### src/rtl/buffer_memory_sub_block.sv
// One storage stage of the buffer-memory shift-register FIFO: a data word plus
// its empty flag, loaded together from the upstream stage when write is high.
module buffer_memory_sub_block #(
  parameter int DATA_WIDTH = 40
) (
  input  logic                  clk,
  input  logic                  reset,
  input  logic                  write,
  input  logic                  in_empty,
  input  logic [DATA_WIDTH-1:0] in_data,
  output logic                  out_empty,
  output logic [DATA_WIDTH-1:0] out_data
);

  // Power-up value matches the reset state so an unreset stage reads as empty.
  logic [DATA_WIDTH-1:0] data_q  = '0;
  logic                  empty_q = 1'b1;

  // NOTE: non-blocking assignments let every chained stage sample its
  // upstream's pre-edge value, so one edge shifts the chain by exactly one.
  always_ff @(posedge clk) begin
    if (reset) begin
      data_q  <= '0;
      empty_q <= 1'b1;
    end else if (write) begin
      data_q  <= in_data;
      empty_q <= in_empty;
    end
  end

  assign out_data  = data_q;
  assign out_empty = empty_q;

endmodule

### config.mk
export PLATFORM = ihp-sg13g2
export DESIGN_NAME = buffer_memory_sub_block
export DESIGN_NICKNAME = d
export VERILOG_FILES = /design/src/rtl/buffer_memory_sub_block.sv
export SDC_FILE = /design/constraint.sdc
export NUM_CORES = 1
export LEC_CHECK = 0
export ABC_AREA = 1
export CAP_MARGIN = 20
export CORE_MARGIN = 20
export CORE_UTILIZATION = 45
export CTS_CLUSTER_SIZE = 8
export DETAILED_ROUTE_END_ITERATION = 10
export DONT_BUFFER_PORTS = 1
export GPL_TIMING_DRIVEN = 1
export PLACE_DENSITY_LB_ADDON = 0.05
export SYNTH_ARGS = -nofsm -noshare
export SYNTH_HDL_FRONTEND = slang
export SYNTH_SLANG_ARGS = --single-unit
### constraint.sdc
create_clock -name clk -period 0.8 [get_ports clk]
set_input_delay 0.12 -clock clk [delete_from_list [all_inputs] [get_ports clk]]
set_output_delay 0.12 -clock clk [all_outputs]
set_load 0.05 [all_outputs]
### ihp-sg13g2_excerpts/config.mk
# Excerpt of ihp-sg13g2/config.mk
# A value set with ?= is a default, which the design's own settings replace.
export DONT_USE_CELLS += \
sg13g2_lgcp_1 \
sg13g2_sighold \
sg13g2_slgcp_1 \
sg13g2_dfrbp_2
export IO_PLACER_V ?= Metal2
export IO_PLACER_H ?= Metal3
export MIN_ROUTING_LAYER    ?= Metal2
export MAX_ROUTING_LAYER    ?= Metal5
### ihp-sg13g2_excerpts/tech.lef
# Excerpt of ihp-sg13g2/lef/sg13g2_tech.lef
LAYER Metal2
  TYPE ROUTING ;
  DIRECTION VERTICAL ;
  PITCH 0.48 ;
  WIDTH 0.20 ;
END Metal2
LAYER Metal3
  TYPE ROUTING ;
  DIRECTION HORIZONTAL ;
  PITCH 0.42 ;
  WIDTH 0.20 ;
END Metal3
LAYER Metal4
  TYPE ROUTING ;
  DIRECTION VERTICAL ;
  PITCH 0.48 ;
  WIDTH 0.20 ;
END Metal4
LAYER Metal5
  TYPE ROUTING ;
  DIRECTION HORIZONTAL ;
  PITCH 0.42 ;
  WIDTH 0.20 ;
END Metal5
# Excerpt of ihp-sg13g2/lef/sg13g2_stdcell.lef
SITE CoreSite
  CLASS CORE ;
  SIZE 0.48 BY 3.78 ;
END CoreSite
### ihp-sg13g2_excerpts/setRC.tcl
# Excerpt of ihp-sg13g2/setRC.tcl
# Resistance in kohm and capacitance in pF, per um of wire. Final timing uses extracted values instead.
set_layer_rc -layer Metal2 -resistance 2.53519E-03 -capacitance 1.69121E-04
set_layer_rc -layer Metal3 -resistance 1.54329E-03 -capacitance 1.82832E-04
set_layer_rc -layer Metal4 -resistance 6.31424E-04 -capacitance 1.66454E-04
set_layer_rc -layer Metal5 -resistance 6.84051E-04 -capacitance 8.57431E-05
set_wire_rc -signal -resistance 2.07259E-03 -capacitance 1.73072E-04
set_wire_rc -clock -resistance 2.48603E-03 -capacitance 1.44812E-04
### ihp-sg13g2_excerpts/cells.lib
/* Excerpt of the cell library that the flow read, with its values unchanged. Cells: for some kinds
   of gate, the type with the most instances after synthesis (run 1). It also covers part of the
   worst setup path after synthesis (run 1). Some of that path's arcs have their delay table, in
   full. Further tables are examples, with their first few index points only. Other cells,
   attributes and tables are omitted. */
/* ihp-sg13g2/lib/sg13g2_stdcell_typ_1p20V_25C.lib */
library (sg13g2_stdcell_typ_1p20V_25C) {
  delay_model : table_lookup;
  capacitive_load_unit (1,pf);
  leakage_power_unit : "1pW";
  time_unit : "1ns";
  voltage_unit : "1V";
  nom_temperature : 25;
  nom_voltage : 1.2;
  operating_conditions (sg13g2_stdcell_typ_1p20V_25C) {
    process : 1;
    temperature : 25;
    voltage : 1.2;
  }
  power_lut_template (POWER_7x7ds1) {
    variable_1 : input_transition_time;
    variable_2 : total_output_net_capacitance;
  }
  lu_table_template (TIMING_DELAY_7x7ds1) {
    variable_1 : input_net_transition;
    variable_2 : total_output_net_capacitance;
  }
  power_lut_template (passive_POWER_7x1ds1) {
    variable_1 : input_transition_time;
  }
  cell (sg13g2_dfrbpq_1) {
    area : 48.9888;
    cell_leakage_power : 510.516;
    pin (Q) {
      direction : "output";
      function : "IQ";
    }
    pin (CLK) {
      direction : "input";
      capacitance : 0.00276968;
      rise_capacitance : 0.00296935;
      fall_capacitance : 0.00253673;
      internal_power () {
        rise_power (passive_POWER_7x1ds1) {
          index_1 ("0.0186, 0.0966");
          values ( \
            "0.0110468, 0.0106605" \
          );
        }
      }
    }
    pin (D) {
      direction : "input";
      capacitance : 0.00141962;
      rise_capacitance : 0.00140953;
      fall_capacitance : 0.00142972;
    }
    pin (RESET_B) {
      direction : "input";
      capacitance : 0.00508666;
      rise_capacitance : 0.00509659;
      fall_capacitance : 0.00507838;
    }
    ff (IQ,IQN) {
      clear : "RESET_B'";
      clocked_on : "CLK";
      next_state : "D";
    }
  }
  cell (sg13g2_inv_1) {
    area : 5.4432;
    cell_leakage_power : 63.0032;
    pin (Y) {
      direction : "output";
      function : "!(A)";
      timing () {
        related_pin : "A";
        timing_sense : negative_unate;
        timing_type : combinational;
        cell_fall (TIMING_DELAY_7x7ds1) {
          index_1 ("0.0186, 0.0966, 0.174, 0.3294, 0.6408, 1.263, 2.5074");
          index_2 ("0.001, 0.0234, 0.039, 0.0648, 0.108, 0.18, 0.3");
          values ( \
            "0.0198838, 0.0721482, 0.106608, 0.163526, 0.258838, 0.417664, 0.68239", \
            "0.0396842, 0.11785, 0.155482, 0.21366, 0.309006, 0.467732, 0.732414", \
            "0.0504068, 0.151895, 0.196172, 0.259858, 0.357974, 0.517016, 0.781368", \
            "0.0639681, 0.20284, 0.259958, 0.33725, 0.447722, 0.613551, 0.87889", \
            "0.0825663, 0.278092, 0.355484, 0.457674, 0.59548, 0.788178, 1.07181", \
            "0.10692, 0.382434, 0.493138, 0.633677, 0.820791, 1.06594, 1.40599", \
            "0.138582, 0.518518, 0.678865, 0.883179, 1.1421, 1.4823, 1.92415" \
          );
        }
      }
    }
    pin (A) {
      direction : "input";
      capacitance : 0.00286745;
      rise_capacitance : 0.0029192;
      fall_capacitance : 0.00281571;
    }
  }
  cell (sg13g2_nand2_1) {
    area : 7.2576;
    cell_leakage_power : 81.2456;
    pin (Y) {
      direction : "output";
      function : "!(A*B)";
      internal_power () {
        related_pin : "B";
        rise_power (POWER_7x7ds1) {
          index_1 ("0.0186, 0.0966");
          index_2 ("0.001, 0.0234, 0.039");
          values ( \
            "0.00191815, 0.00206323, 0.00203896", \
            "0.00176814, 0.00192937, 0.00193448" \
          );
        }
      }
    }
    pin (A) {
      direction : "input";
      capacitance : 0.00288593;
      rise_capacitance : 0.00292764;
      fall_capacitance : 0.00284422;
    }
    pin (B) {
      direction : "input";
      capacitance : 0.00297812;
      rise_capacitance : 0.00309603;
      fall_capacitance : 0.0028602;
    }
  }
  cell (sg13g2_nand2_2) {
    area : 10.8864;
    pin (Y) {
      direction : "output";
      function : "!(A*B)";
      timing () {
        related_pin : "B";
        timing_sense : negative_unate;
        timing_type : combinational;
        cell_rise (TIMING_DELAY_7x7ds1) {
          index_1 ("0.0186, 0.0966, 0.174, 0.3294, 0.6408, 1.263, 2.5074");
          index_2 ("0.001, 0.0468, 0.078, 0.1296, 0.216, 0.36, 0.6");
          values ( \
            "0.0246127, 0.0903247, 0.133784, 0.205462, 0.325464, 0.525477, 0.858124", \
            "0.0487727, 0.133504, 0.17829, 0.250165, 0.370137, 0.570481, 0.902809", \
            "0.0611994, 0.168046, 0.21761, 0.292105, 0.412426, 0.612261, 0.945095", \
            "0.0776601, 0.22231, 0.28416, 0.370306, 0.49817, 0.700453, 1.03333", \
            "0.0970966, 0.301209, 0.384331, 0.496352, 0.649772, 0.871069, 1.21215", \
            "0.117837, 0.402762, 0.52099, 0.672913, 0.87744, 1.15228, 1.53852", \
            "0.135257, 0.528177, 0.697817, 0.918504, 1.20165, 1.57283, 2.06489" \
          );
        }
      }
    }
    pin (A) {
      direction : "input";
      capacitance : 0.00559162;
      rise_capacitance : 0.00568422;
      fall_capacitance : 0.00549903;
    }
    pin (B) {
      direction : "input";
      capacitance : 0.00571313;
      rise_capacitance : 0.00595231;
      fall_capacitance : 0.00547395;
    }
  }
  cell (sg13g2_nor2b_1) {
    area : 9.072;
    pin (Y) {
      direction : "output";
      function : "!(A+!B_N)";
      timing () {
        related_pin : "B_N";
        timing_sense : positive_unate;
        timing_type : combinational;
        cell_rise (TIMING_DELAY_7x7ds1) {
          index_1 ("0.0186, 0.0966, 0.174, 0.3294, 0.6408, 1.263, 2.5074");
          index_2 ("0.001, 0.0234, 0.039, 0.0648, 0.108, 0.18, 0.3");
          values ( \
            "0.0718906, 0.203199, 0.292994, 0.441362, 0.689935, 1.10338, 1.79305", \
            "0.105429, 0.236985, 0.327056, 0.475574, 0.724119, 1.13847, 1.82787", \
            "0.126989, 0.258726, 0.348764, 0.49739, 0.746092, 1.15988, 1.85035", \
            "0.15766, 0.290193, 0.380441, 0.529099, 0.777586, 1.19165, 1.88131", \
            "0.199678, 0.335331, 0.425212, 0.574097, 0.822785, 1.23694, 1.92687", \
            "0.257633, 0.399417, 0.489182, 0.638048, 0.887326, 1.3009, 1.99071", \
            "0.33249, 0.488753, 0.578974, 0.728364, 0.977157, 1.39116, 2.08124" \
          );
        }
      }
    }
    pin (A) {
      direction : "input";
      capacitance : 0.00292348;
      rise_capacitance : 0.00299738;
      fall_capacitance : 0.00284958;
    }
    pin (B_N) {
      direction : "input";
      capacitance : 0.00226593;
      rise_capacitance : 0.00229613;
      fall_capacitance : 0.00223574;
    }
  }
}
### Word level (Yosys, flattened, before mapping)

Cells that the tools add are included.

| storage, ports and cells | value |
|---|---|
| flip-flop bits (word level) | 41 |
| input port bits | 44 |
| output and inout port bits | 41 |
| logic and storage cells | 2 |

### Longest topological paths before layout

Gate-level depths: netlist (run 1).

| logic depth | value |
|---|---|
| depth after elaboration | 0 |
| mapped depth | 5 |
| gate-level depth less buffers | 4 |

### Worst setup path before layout (run 1)

OpenSTA, ideal clock, no wires.

| timing | value |
|---|---|
| kind | register -> register |
| start point | reg out_data[0] (netlist name) |
| end point | reg data_q[0] (netlist: out_data[0]) |
| setup time | 0.120 ns |
| arrival time | 0.488 ns |
| slack | 0.192 ns |
| cell stages (with the launch flop) | 4 |
| buffers on the path | 0 |
| cell sequence | dfrbpq_1 inv_1 nand2_2 nor2b_1 |

RTL lines:

| element | RTL line | source |
|---|---|---|
| end signal, assigned | 26 | `data_q <= in_data;` |
| end, declared | 16 | `logic [DATA_WIDTH-1:0] data_q = '0;` |

### Worst setup path in the final report (run 1)

| timing | value |
|---|---|
| start point | reg data_q[12] (netlist: out_data[12]) |
| end point | out out_data[12] |

RTL lines:

| element | RTL line | source |
|---|---|---|
| end, declared | 12 | `output logic [DATA_WIDTH-1:0] out_data` |

No word-level cell between the ends.

### The excerpt's cells in the synthesized netlist (run 1)

Instances and area:

| cell type | number | area (sq um) |
|---|---|---|
| nand2_1 | 83 | 602.4 |
| inv_1 | 80 | 435.5 |
| dfrbpq_1 | 41 | 2,008.5 |
| nor2b_1 | 40 | 362.9 |
| nand2_2 | 39 | 424.6 |
| other types (6) | 17 | 473.6 |
| total | 300 | 4,307.4 |

### Cell delays on the worst setup path before layout (run 1)

OpenSTA, ideal clock, no wires.

| start of the path | value |
|---|---|
| kind | register -> register |
| clock arrival at the launching flip-flop | 0.0000 ns |

Arc by arc:

| cell type | pins | edge in and out | slew at the input (ns) | fanout | load capacitance (pF) | arc delay (ns) | arrival at the output (ns) |
|---|---|---|---|---|---|---|---|
| dfrbpq_1 | CLK -> Q | rise -> rise | 0.0000 | 2 | 0.0529 | 0.2946 | 0.2946 |
| inv_1 | A -> Y | rise -> fall | 0.2214 | 1 | 0.0055 | 0.0771 | 0.3717 |
| nand2_2 | B -> Y | fall -> rise | 0.0568 | 1 | 0.0023 | 0.0386 | 0.4102 |
| nor2b_1 | B_N -> Y | rise -> rise | 0.0258 | 1 | 0.0014 | 0.0774 | 0.4876 |

| at the end point | value |
|---|---|
| arrival time | 0.4876 ns |
| required time | 0.6800 ns |
| slack | 0.1924 ns |

==> flow_summary.json, run 1 <==
{
  "slowest_delay_ps": 220,
  "syn_inst": 300,
  "die_width_um": 138,
  "drc": 0,
  "critPathCaptureType": "output pin",
  "drt_first_iter_violations": 52,
  "fmax_achieved_ghz": 1.31,
  "first_global_vias": 1840,
  "placed_area_sq_um": 4610,
  "detailed_place_hpwl_um": 6070,
  "critPathBufInv": 1,
  "grt_antenna_before_repair": 0,
  "synth_largest_type_area_fraction": 0.466,
  "critical_path.max_fanout": 2,
  "rsz0062_at_grt": "false",
  "dp.cells": 383,
  "clock-skew-final_ps": 0,
  "mean_routed_wirelength_per_cell_um": 18.8,
  "number_of_max_fanout_violations_in_the_final_report": 0,
  "placementRows": 25,
  "fin_area_sq_um": 4790,
  "tapcell.inserted": 0,
  "timing.hold.worst_endpoint": "out_empty",
  "die-area_sq_um": 19000,
  "setup_total_neg_slack_ps": 0,
  "portBuffers": 0,
  "htreeDepth": 3,
  "timing.reg2reg.worst_path_depth": 3,
  "timing.reg2reg.setup_slack_ps": 310,
  "layout-drive-gt1-share": 0.153,
  "boundaryPins": 85,
  "slowest_stage": "buf_1",
  "insertion_delay_ps": 230,
  "grt_max_degree": 43,
  "antenna_left": 0,
  "area_delta_synth_final_pct": 11.2,
  "crit_chain": "buf_1",
  "num_vias": 1679,
  "critPathLaunchType": "register",
  "run_status": "complete, no violations",
  "synth.cell_area_sq_um": 4310,
  "crit_family": "buffers and inverters",
  "hold_viol_final": 0,
  "post-cts-setup-buffers": 0,
  "data_required_time_at_the_worst_endpoint_ps": 680,
  "regToRegStartpoint": "out_data[23]",
  "initial_utilization": 0.468,
  "slew-limit-headroom": 0.905,
  "vdd.ir_drop.worst_uv": 10800,
  "route.detailed.vias_per_inst": 4.21,
  "netlist_top_cells_area": "dfrbpq_1 47%, nand2_1 14%, inv_1 10%",
  "cts_made_buffers": 9,
  "cts_max_path_buffers": 2,
  "cts_num_sinks": 41,
  "route.final.wire_length_um": 7490,
  "worst_hold_path.num_cells": 2,
  "detailed_routing_iteration_count_for_the_pre_antenna_repair_pass": 3,
  "hold_path_class": "input port to register",
  "synth_seq_cells": 41,
  "pre_cts_slack_ps": 134,
  "layout_worst_path_cycle_share": 0.954,
  "grt_usage": 0.0571,
  "cp.arrival_ps": 640,
  "worst_pin_slew_ps": 239,
  "final_core_utilization": 0.520,
  "finish.cell_count_without_fillers": 399,
  "report.final.slew_viol_count": 0,
  "core-area_sq_um": 9210,
  "cts-root-buf": "buf_4",
  "n_antenna_cell": 0,
  "first_pass_grt_wire_length_um": 11700,
  "finalNetCount": 438,
  "hold-worst-slack_ps": 17.4,
  "final_period_minus_worst_setup_slack_ps": 763,
  "power.static_leakage_nw": 284,
  "syn_area_per_cell_sq_um": 14.4,
  "cts_tree": "built",
  "min_from": "in_empty",
  "timing.max_cap.violations": 0,
  "die-height_um": 138,
  "netlist.top_cell.by_area": "dfrbpq_1",
  "layout.filler_cells": 595,
  "setup-violations-final": 0,
  "post-route-worst-setup-slack_ps": 37.0,
  "synth-seq-area-share": 0.466,
  "yosys_warnings": 1,
  "final_wtd_congestion": 0.536,
  "clkSlewWorstSetupHoldPaths_ps": 40,
  "rr_endpoint": "out_data[23]",
  "pwr_density_cell_nw_per_um2": 944,
  "crit_type": "register to output pin",
  "globalRoute.totalOverflow": 0,
  "ys_types": 11,
  "p_total_mw": 4.52
}
-- cell usage in the layout, fill, tap and decap left out --
cell / instances
buf_1: 45
buf_2: 10
buf_4: 9
buf_8: 1
dfrbpq_1: 41
inv_1: 87
inv_16: 1
inv_2: 1
nand2_1: 83
nand2_2: 39
nand3_1: 1
nor2b_1: 40
tiehi: 41
-- how the worst max path moves through the flow --
| stage | cells after the start | startpoint | to |
|---|---|---|---|
| 3_5_place_dp | 4 | reset | out_data[36] |
| 4_1_cts | 1 | out_data[27] | out_data[27] |
| 3_3_place_gp | 4 | reset | out_data[36] |
| 5_1_grt | 1 | out_data[1] | out_data[1] |
| 2_1_floorplan | 3 | out_data[0] | out_data[0] |
| 6_report | 1 | out_data[12] | out_data[12] |
-- per-layer routing --
layer	routed length (um)	up-vias	global-route usage
Metal1	-	1003	-
Metal2	4130	674	0.146
Metal3	3350	2	0.0889
Metal4	9	0	0
Metal5	0	-	0
-- power breakdown --
part	switching (mW)	internal [mW]	total (mW)
Combinational	0.438	0.208	0.646
Clock	0.491	0.440	0.930
Sequential	0.0382	2.91	2.95
-- flip-flops by register name, indices dropped and copies added, names as in the netlist --
name / count
out_data: 40
out_empty: 1
-- synth_stat cells --
| cell type | instances |
|---|---|
| buf_16 | 5 |
| buf_8 | 8 |
| dfrbpq_1 | 41 |
| inv_1 | 80 |
| inv_16 | 1 |
| inv_2 | 1 |
| nand2_1 | 83 |
| nand2_2 | 39 |
| nand3_1 | 1 |
| nor2b_1 | 40 |
| tiehi | 1 |
-- layout make-up --
class                   count  area [sq um]  area share
clock inverters             7          38.1     0.00795
flip-flops and latches     41          2010       0.419
clock buffers               9           131      0.0273
repair buffers             56           441      0.0920
inverters                  82           477      0.0996
tie cells                  41           298      0.0621
multi-input cells         163          1400       0.292
-- kinds of logic (layout without fill, tap and decap cells) --
| kind of cell | after synthesis | in the layout | share of synthesized area |
|---|---|---|---|
| DFF | 41 | 41 | 0.466 |
| buffers and inverters | 95 | 154 | 0.207 |
| other | 1 | 41 | 0.00168 |
| and+or+nand+nor | 163 | 163 | 0.325 |
-- timing repair --
| action | CTS | global route |
|---|---|---|
| gates resized for setup | 0 | 8 |
| endpoints found under the hold margin | 0 | 0 |
| hold buffers | 0 | 0 |
| setup endpoints to repair | 0 | 8 |
No activity file was read; power rests on OpenSTA's default activity.
==> inputs of run 2 (changes only) <==
==> constraint.sdc (replaced) <==
create_clock -name clk -period 0.91 [get_ports clk]
set_input_delay 0.1365 -clock clk [delete_from_list [all_inputs] [get_ports clk]]
set_output_delay 0.1365 -clock clk [all_outputs]
set_load 0.05 [all_outputs]
==> run 2 against run 1 <==
  * Sequential share of layout area grew 0.38 points
  * Global-route usage decreased by 0.058 points
  * Hold slack improved by 21 ps
  * Register-to-register slack improved by 110 ps
==> flow_summary.json, run 2 (synthesis results as in run 1) <==
{
  "grt_usage": 0.0565,
  "die-height_um": 138,
  "placed_area_sq_um": 4580,
  "num_vias": 1643,
  "finalNetCount": 436,
  "number_of_max_fanout_violations_in_the_final_report": 0,
  "setup_total_neg_slack_ps": 0,
  "n_antenna_cell": 0,
  "post-cts-setup-buffers": 0,
  "rr_endpoint": "out_data[39]",
  "first_pass_grt_wire_length_um": 11800,
  "cts_made_buffers": 9,
  "final_wtd_congestion": 0.528,
  "antenna_left": 0,
  "hold_path_class": "input port to register",
  "hold_viol_final": 0,
  "area_delta_synth_final_pct": 10.2,
  "crit_type": "register to output pin",
  "grt_antenna_before_repair": 0,
  "worst_pin_slew_ps": 245,
  "timing.reg2reg.worst_path_depth": 3,
  "drt_first_iter_violations": 47,
  "hold-worst-slack_ps": 38.0,
  "htreeDepth": 3,
  "cts_repair_resize_count": 0,
  "insertion_delay_ps": 220,
  "vdd.ir_drop.worst_uv": 17700,
  "timing.max_cap.violations": 0,
  "setup.worst_path.start": "out_data[37]",
  "multi_input_comb_area_sq_um": 1400,
  "critPathLaunchType": "register",
  "core-area_sq_um": 9210,
  "power.static_leakage_nw": 289,
  "critical_path.max_fanout": 2,
  "fin_area_sq_um": 4750,
  "layout_worst_path_cycle_share": 0.848,
  "final_period_minus_worst_setup_slack_ps": 772,
  "wl_metal2_um": 4140,
  "cp.arrival_ps": 640,
  "slowest_stage": "buf_1",
  "boundaryPins": 85,
  "critPathBufInv": 1,
  "setup-violations-final": 0,
  "globalRoute.totalOverflow": 0,
  "cts_num_sinks": 41,
  "cts-root-buf": "buf_4",
  "slowest_delay_ps": 210,
  "report.final.slew_viol_count": 0,
  "detailed_routing_iteration_count_for_the_pre_antenna_repair_pass": 3,
  "post_cts_hold_buffer_count": 0,
  "run_status": "complete, no violations",
  "worst_hold_path.num_cells": 2,
  "route.top_layer_used": "Metal3",
  "cts_max_path_buffers": 2,
  "die-area_sq_um": 19000,
  "route.final.wire_length_um": 7280,
  "pwr_density_cell_nw_per_um2": 833,
  "largest_register_ff_count": 40,
  "clock-skew-final_ps": 0,
  "timing.reg2reg.setup_slack_ps": 420,
  "storage_cell_area_sq_um": 2010,
  "placementRows": 25,
  "mostFrequentLayoutCells": "87 x inv_1, 83 x nand2_1, 51 x buf_1",
  "crit_path_end": "out_data[37]",
  "fmax_achieved_ghz": 1.30,
  "drc": 0,
  "layout.filler_cells": 587,
  "instance_count_on_the_critical_path": 1,
  "crit_family": "buffers and inverters",
  "tapcell.inserted": 0,
  "die_width_um": 138,
  "crit_chain": "buf_1",
  "portBuffers": 0,
  "wl_metal4_um": 0,
  "layout-drive-gt1-share": 0.134,
  "detailed_place_hpwl_um": 5870,
  "cts_tree": "built",
  "first_global_vias": 1847,
  "data_required_time_at_the_worst_endpoint_ps": 770,
  "route.detailed.vias_per_inst": 4.14,
  "initial_utilization": 0.468,
  "layout.cells.most_common": "inv_1",
  "rsz0062_at_grt": "false",
  "mean_routed_wirelength_per_cell_um": 18.3,
  "regToRegStartpoint": "out_data[39]",
  "clkSlewWorstSetupHoldPaths_ps": 40,
  "wl_metal3_um": 3140,
  "grt_max_degree": 43,
  "slew-limit-headroom": 0.902,
  "critPathCaptureType": "output pin"
}
run 2: worst min-delay path by stage:
stage              from         to  slack [ps]
2_1_floorplan  in_empty  out_empty         260
3_3_place_gp   in_empty  out_empty         280
3_5_place_dp   in_empty  out_empty         270
4_1_cts        in_empty  out_empty          30
5_1_grt        in_empty  out_empty          30
6_report       in_empty  out_empty          40
run 2: per-stage QoR:
| stage | total power, mW | cells | util | setup WS (ps) |
|---|---|---|---|---|
| after floorplan | 3.15 | 340 | - | 302 |
| after global placement | 3.18 | 381 | 0.497 | 249 |
| after detailed placement | 3.18 | 381 | 0.497 | 218 |
| after CTS | 4.00 | 397 | 0.516 | 115 |
| after global routing | 4.13 | 397 | 0.516 | 76.0 |
| final | 3.96 | 397 | 0.516 | 138 |
run 2: layer usage:
layer / global-route usage / vias to the layer above
Metal5: 0 / -
Metal4: 0 / 0
Metal3: 0.0855 / 0
Metal2: 0.148 / 645
Metal1: - / 998
run 2: cell type report:
| cell class | count | share of cell area |
|---|---|---|
| inverters | 82 | 0.100 |
| flip-flops and latches | 41 | 0.423 |
| clock buffers | 9 | 0.0275 |
| clock inverters | 7 | 0.00802 |
| repair buffers | 54 | 0.0837 |
| tie cells | 41 | 0.0627 |
| multi-input cells | 163 | 0.295 |
run 2: report_power, final:
part / total (mW) / internal (mW) / switching [mW]
clock network: 0.811 / 0.386 / 0.424
registers: 2.59 / 2.56 / 0.0314
logic: 0.556 / 0.173 / 0.383
==> inputs of run 3 (changes only) <==
--- a/config.mk
+++ b/config.mk
@@ -5,7 +5,7 @@
 export SDC_FILE = /design/constraint.sdc
 export NUM_CORES = 1
 export LEC_CHECK = 0
-export ABC_AREA = 1
+export ABC_AREA = 0
 export CAP_MARGIN = 20
 export CORE_MARGIN = 20
 export CORE_UTILIZATION = 45
==> constraint.sdc (replaced) <==
create_clock -name clk -period 0.8 [get_ports clk]
set_input_delay 0.12 -clock clk [delete_from_list [all_inputs] [get_ports clk]]
set_output_delay 0.12 -clock clk [all_outputs]
set_load 0.05 [all_outputs]
==> run 3 against run 2 <==
  * The flow now finishes with violations (negative hold slack)
  * Clock-buffer cell count unchanged
  * Largest power group unchanged
  * Clock skew is the same
  * Die area decreased by 17%
  * Global-route usage shrank 0.34 points
  * Highest routed layer is now Metal4
  * Sequential power rose by 12%
  * Hold slack got worse by 91 ps
  * Clock power rose by 12%
  * Utilization increased by 4.7 points
  * Sequential share of layout area rose by 10 points
  * Routed wire length is 16% lower
==> flow_summary.json, run 3 <==
{
  "run_status": "finished, violations left",
  "violations_in_the_final_reports": "negative hold slack",
  "synth.top_cells.by_count": "41 x dfrbpq_1, 40 x a21oi_1, 40 x nand2_1, 40 x nand2b_1",
  "pwr_density_cell_nw_per_um2": 1100,
  "internal_power_mw": 3.42,
  "multi_input_comb_area_sq_um": 1040,
  "largest_register_ff_count": 40,
  "route.detailed.vias_per_inst": 4.89,
  "net-switching-power_mw": 0.756,
  "crit_chain": "buf_1",
  "n_antenna_cell": 0,
  "cp.arrival_ps": 630,
  "route.final.wire_length_um": 6080,
  "synth_largest_type_area_fraction": 0.609,
  "synth.cell_area_sq_um": 3300,
  "grt_antenna_before_repair": 0,
  "detailed_routing_iteration_count_for_the_pre_antenna_repair_pass": 4,
  "share_seq_of_total_power": 0.696,
  "post-cts-setup-buffers": 0,
  "slowest_stage": "buf_1",
  "finalNetCount": 300,
  "groute.layer.metal4.usage": 0,
  "htreeDepth": 3,
  "gr-usage-metal3": 0.0859,
  "timing.max_cap.violations": 0,
  "portBuffers": 0,
  "synthFlopType": "dfrbpq_1",
  "clock-skew-final_ps": 0,
  "post-synth-top-count-cell": "dfrbpq_1",
  "boundaryPins": 85,
  "critPathBufInv": 1,
  "initial_utilization": 0.487,
  "cts_num_sinks": 41,
  "power.static_leakage_nw": 196,
  "core-area_sq_um": 6780,
  "pre_cts_slack_ps": 284,
  "die_width_um": 126,
  "netlist.top_cell.by_area": "dfrbpq_1",
  "syn_inst": 178,
  "crit_type": "register to output pin",
  "die-area_sq_um": 15800,
  "grt_max_degree": 82,
  "ys_types": 12,
  "share_comb_of_total_power": 0.087,
  "first_pass_grt_wire_length_um": 8890,
  "slowest_delay_ps": 220,
  "netlist_top_cells_area": "dfrbpq_1 61%, a21oi_1 11%, nand2b_1 11%",
  "die-height_um": 126,
  "drc": 0,
  "post-route-worst-setup-slack_ps": 46.7,
  "worst_pin_slew_ps": 239,
  "area_delta_synth_final_pct": 15.7,
  "crit_family": "buffers and inverters",
  "placementRows": 21,
  "number_of_max_fanout_violations_in_the_final_report": 0,
  "layout_worst_path_cycle_share": 0.942,
  "min_from": "reset",
  "mostFrequentLayoutCells": "41 x dfrbpq_1, 41 x tiehi",
  "insertion_delay_ps": 220,
  "cts_max_path_buffers": 2,
  "layout.filler_cells": 396,
  "synth_seq_cells": 41,
  "critPathLaunchType": "register",
  "hold_path_class": "input port to register",
  "report.final.slew_viol_count": 0,
  "critPathCaptureType": "output pin",
  "gr-usage-metal2": 0.132,
  "cts_made_buffers": 9,
  "slew-limit-headroom": 0.905,
  "grt_usage": 0.0531,
  "hold-worst-slack_ps": -53.2,
  "final_period_minus_worst_setup_slack_ps": 753,
  "tapcell.inserted": 0,
  "clkPwrFrac": 0.216,
  "synth-seq-area-share": 0.609,
  "hold_viol_final": 40,
  "fmax_achieved_ghz": 1.33,
  "setup-violations-final": 0,
  "final_wtd_congestion": 0.535,
  "first_global_vias": 1343,
  "clkSlewWorstSetupHoldPaths_ps": 50,
  "critical_path.max_fanout": 2,
  "p_sw_frac": 0.181,
  "grt.busiest_layer": "Metal2",
  "cts_tree": "built",
  "data_required_time_at_the_worst_endpoint_ps": 680,
  "antenna_left": 0,
  "rsz0062_at_grt": "false",
  "drt_first_iter_violations": 55,
  "regToRegStartpoint": "out_empty",
  "layout-drive-gt1-share": 0.0383,
  "syn_area_per_cell_sq_um": 18.5,
  "num_vias": 1277,
  "cts-root-buf": "buf_4",
  "vdd.ir_drop.worst_uv": 8150,
  "storage_cell_area_sq_um": 2010,
  "yosys_warnings": 1,
  "mean_routed_wirelength_per_cell_um": 23.3,
  "setup.worst_path.start": "out_data[10]",
  "globalRoute.totalOverflow": 0,
  "setup_total_neg_slack_ps": 0
}
[run 3: cell types whose count changed after synthesis, moves of 4 or more]
cell	delta
inv_1	-80
buf_2	+4
buf_16	-4
nand2b_1	+40
buf_4	+4
nand2_1	-43
nor2b_1	-40
nand2_2	-39
buf_8	-4
a21oi_1	+40
[run 3: power by group through the flow]
| stage | combinational [mW] | clock [mW] | sequential [mW] |
|---|---|---|---|
| 6_report | 0.365 | 0.905 | 2.91 |
| 5_1_grt | 0.390 | 1.01 | 2.91 |
| 4_1_cts | 0.366 | 0.932 | 2.91 |
| 3_5_place_dp | 0.365 | 0 | 2.95 |
| 3_3_place_gp | 0.360 | 0 | 2.94 |
| 2_1_floorplan | 0.191 | 0 | 3.12 |
[run 3: timing repair]
| action | CTS | global route |
|---|---|---|
| gates resized for setup | 0 | 1 |
| hold endpoints to repair | 40 | 40 |
| endpoints found under the setup margin | 0 | 1 |
[run 3: path summary, 6_finish.rpt]
| path | end | slack [ps] | depth (start not counted) |
|---|---|---|---|
| setup reg to reg | out_empty | 310 | 2 |
| hold reg to reg | out_data[17] | 300 | 2 |
| hold / removal | out_data[12] | -50 | 1 |
| setup / recovery | out_data[10] | 50 | 1 |
[run 3: layout make-up]
cell class,instances,share of cell area
sequential,41,0.526
multi-input combinational,122,0.273
timing repair buffer,41,0.0784
tie,41,0.0779
clock buffer,9,0.0342
clock inverter,7,0.00998
[run 3: logic make-up (layout without fill, tap and decap cells)]
kind of cell | count (synthesis) | count (layout) | share of synthesized area
multiplexers | 1 | 1 | 0.00550
AND/OR/NAND/NOR | 81 | 81 | 0.201
buffers and inverters | 14 | 57 | 0.0731
flip-flops | 41 | 41 | 0.609
AO/OA/AOI/OAI | 40 | 40 | 0.110
other | 1 | 41 | 0.00220
[run 3: per-stage QoR]
step	cell area (sq um)	power [mW]	std cells	util	hold slack, ps
finish	3820	4.18	261	0.563	-53.2
floorplan	3590	3.31	218	-	224
global placement	3650	3.30	245	0.538	188
CTS	3820	4.21	261	0.563	-45.2
global route	3820	4.32	261	0.563	-67.8
detailed placement	3650	3.31	245	0.538	192
[run 3: metal layers]
| metal | routed length [um] | share of wire |
|---|---|---|
| Metal2 | 3270 | 0.54 |
| Metal3 | 2800 | 0.46 |
| Metal4 | 15 | 0.0025 |
| Metal5 | 0 | 0 |
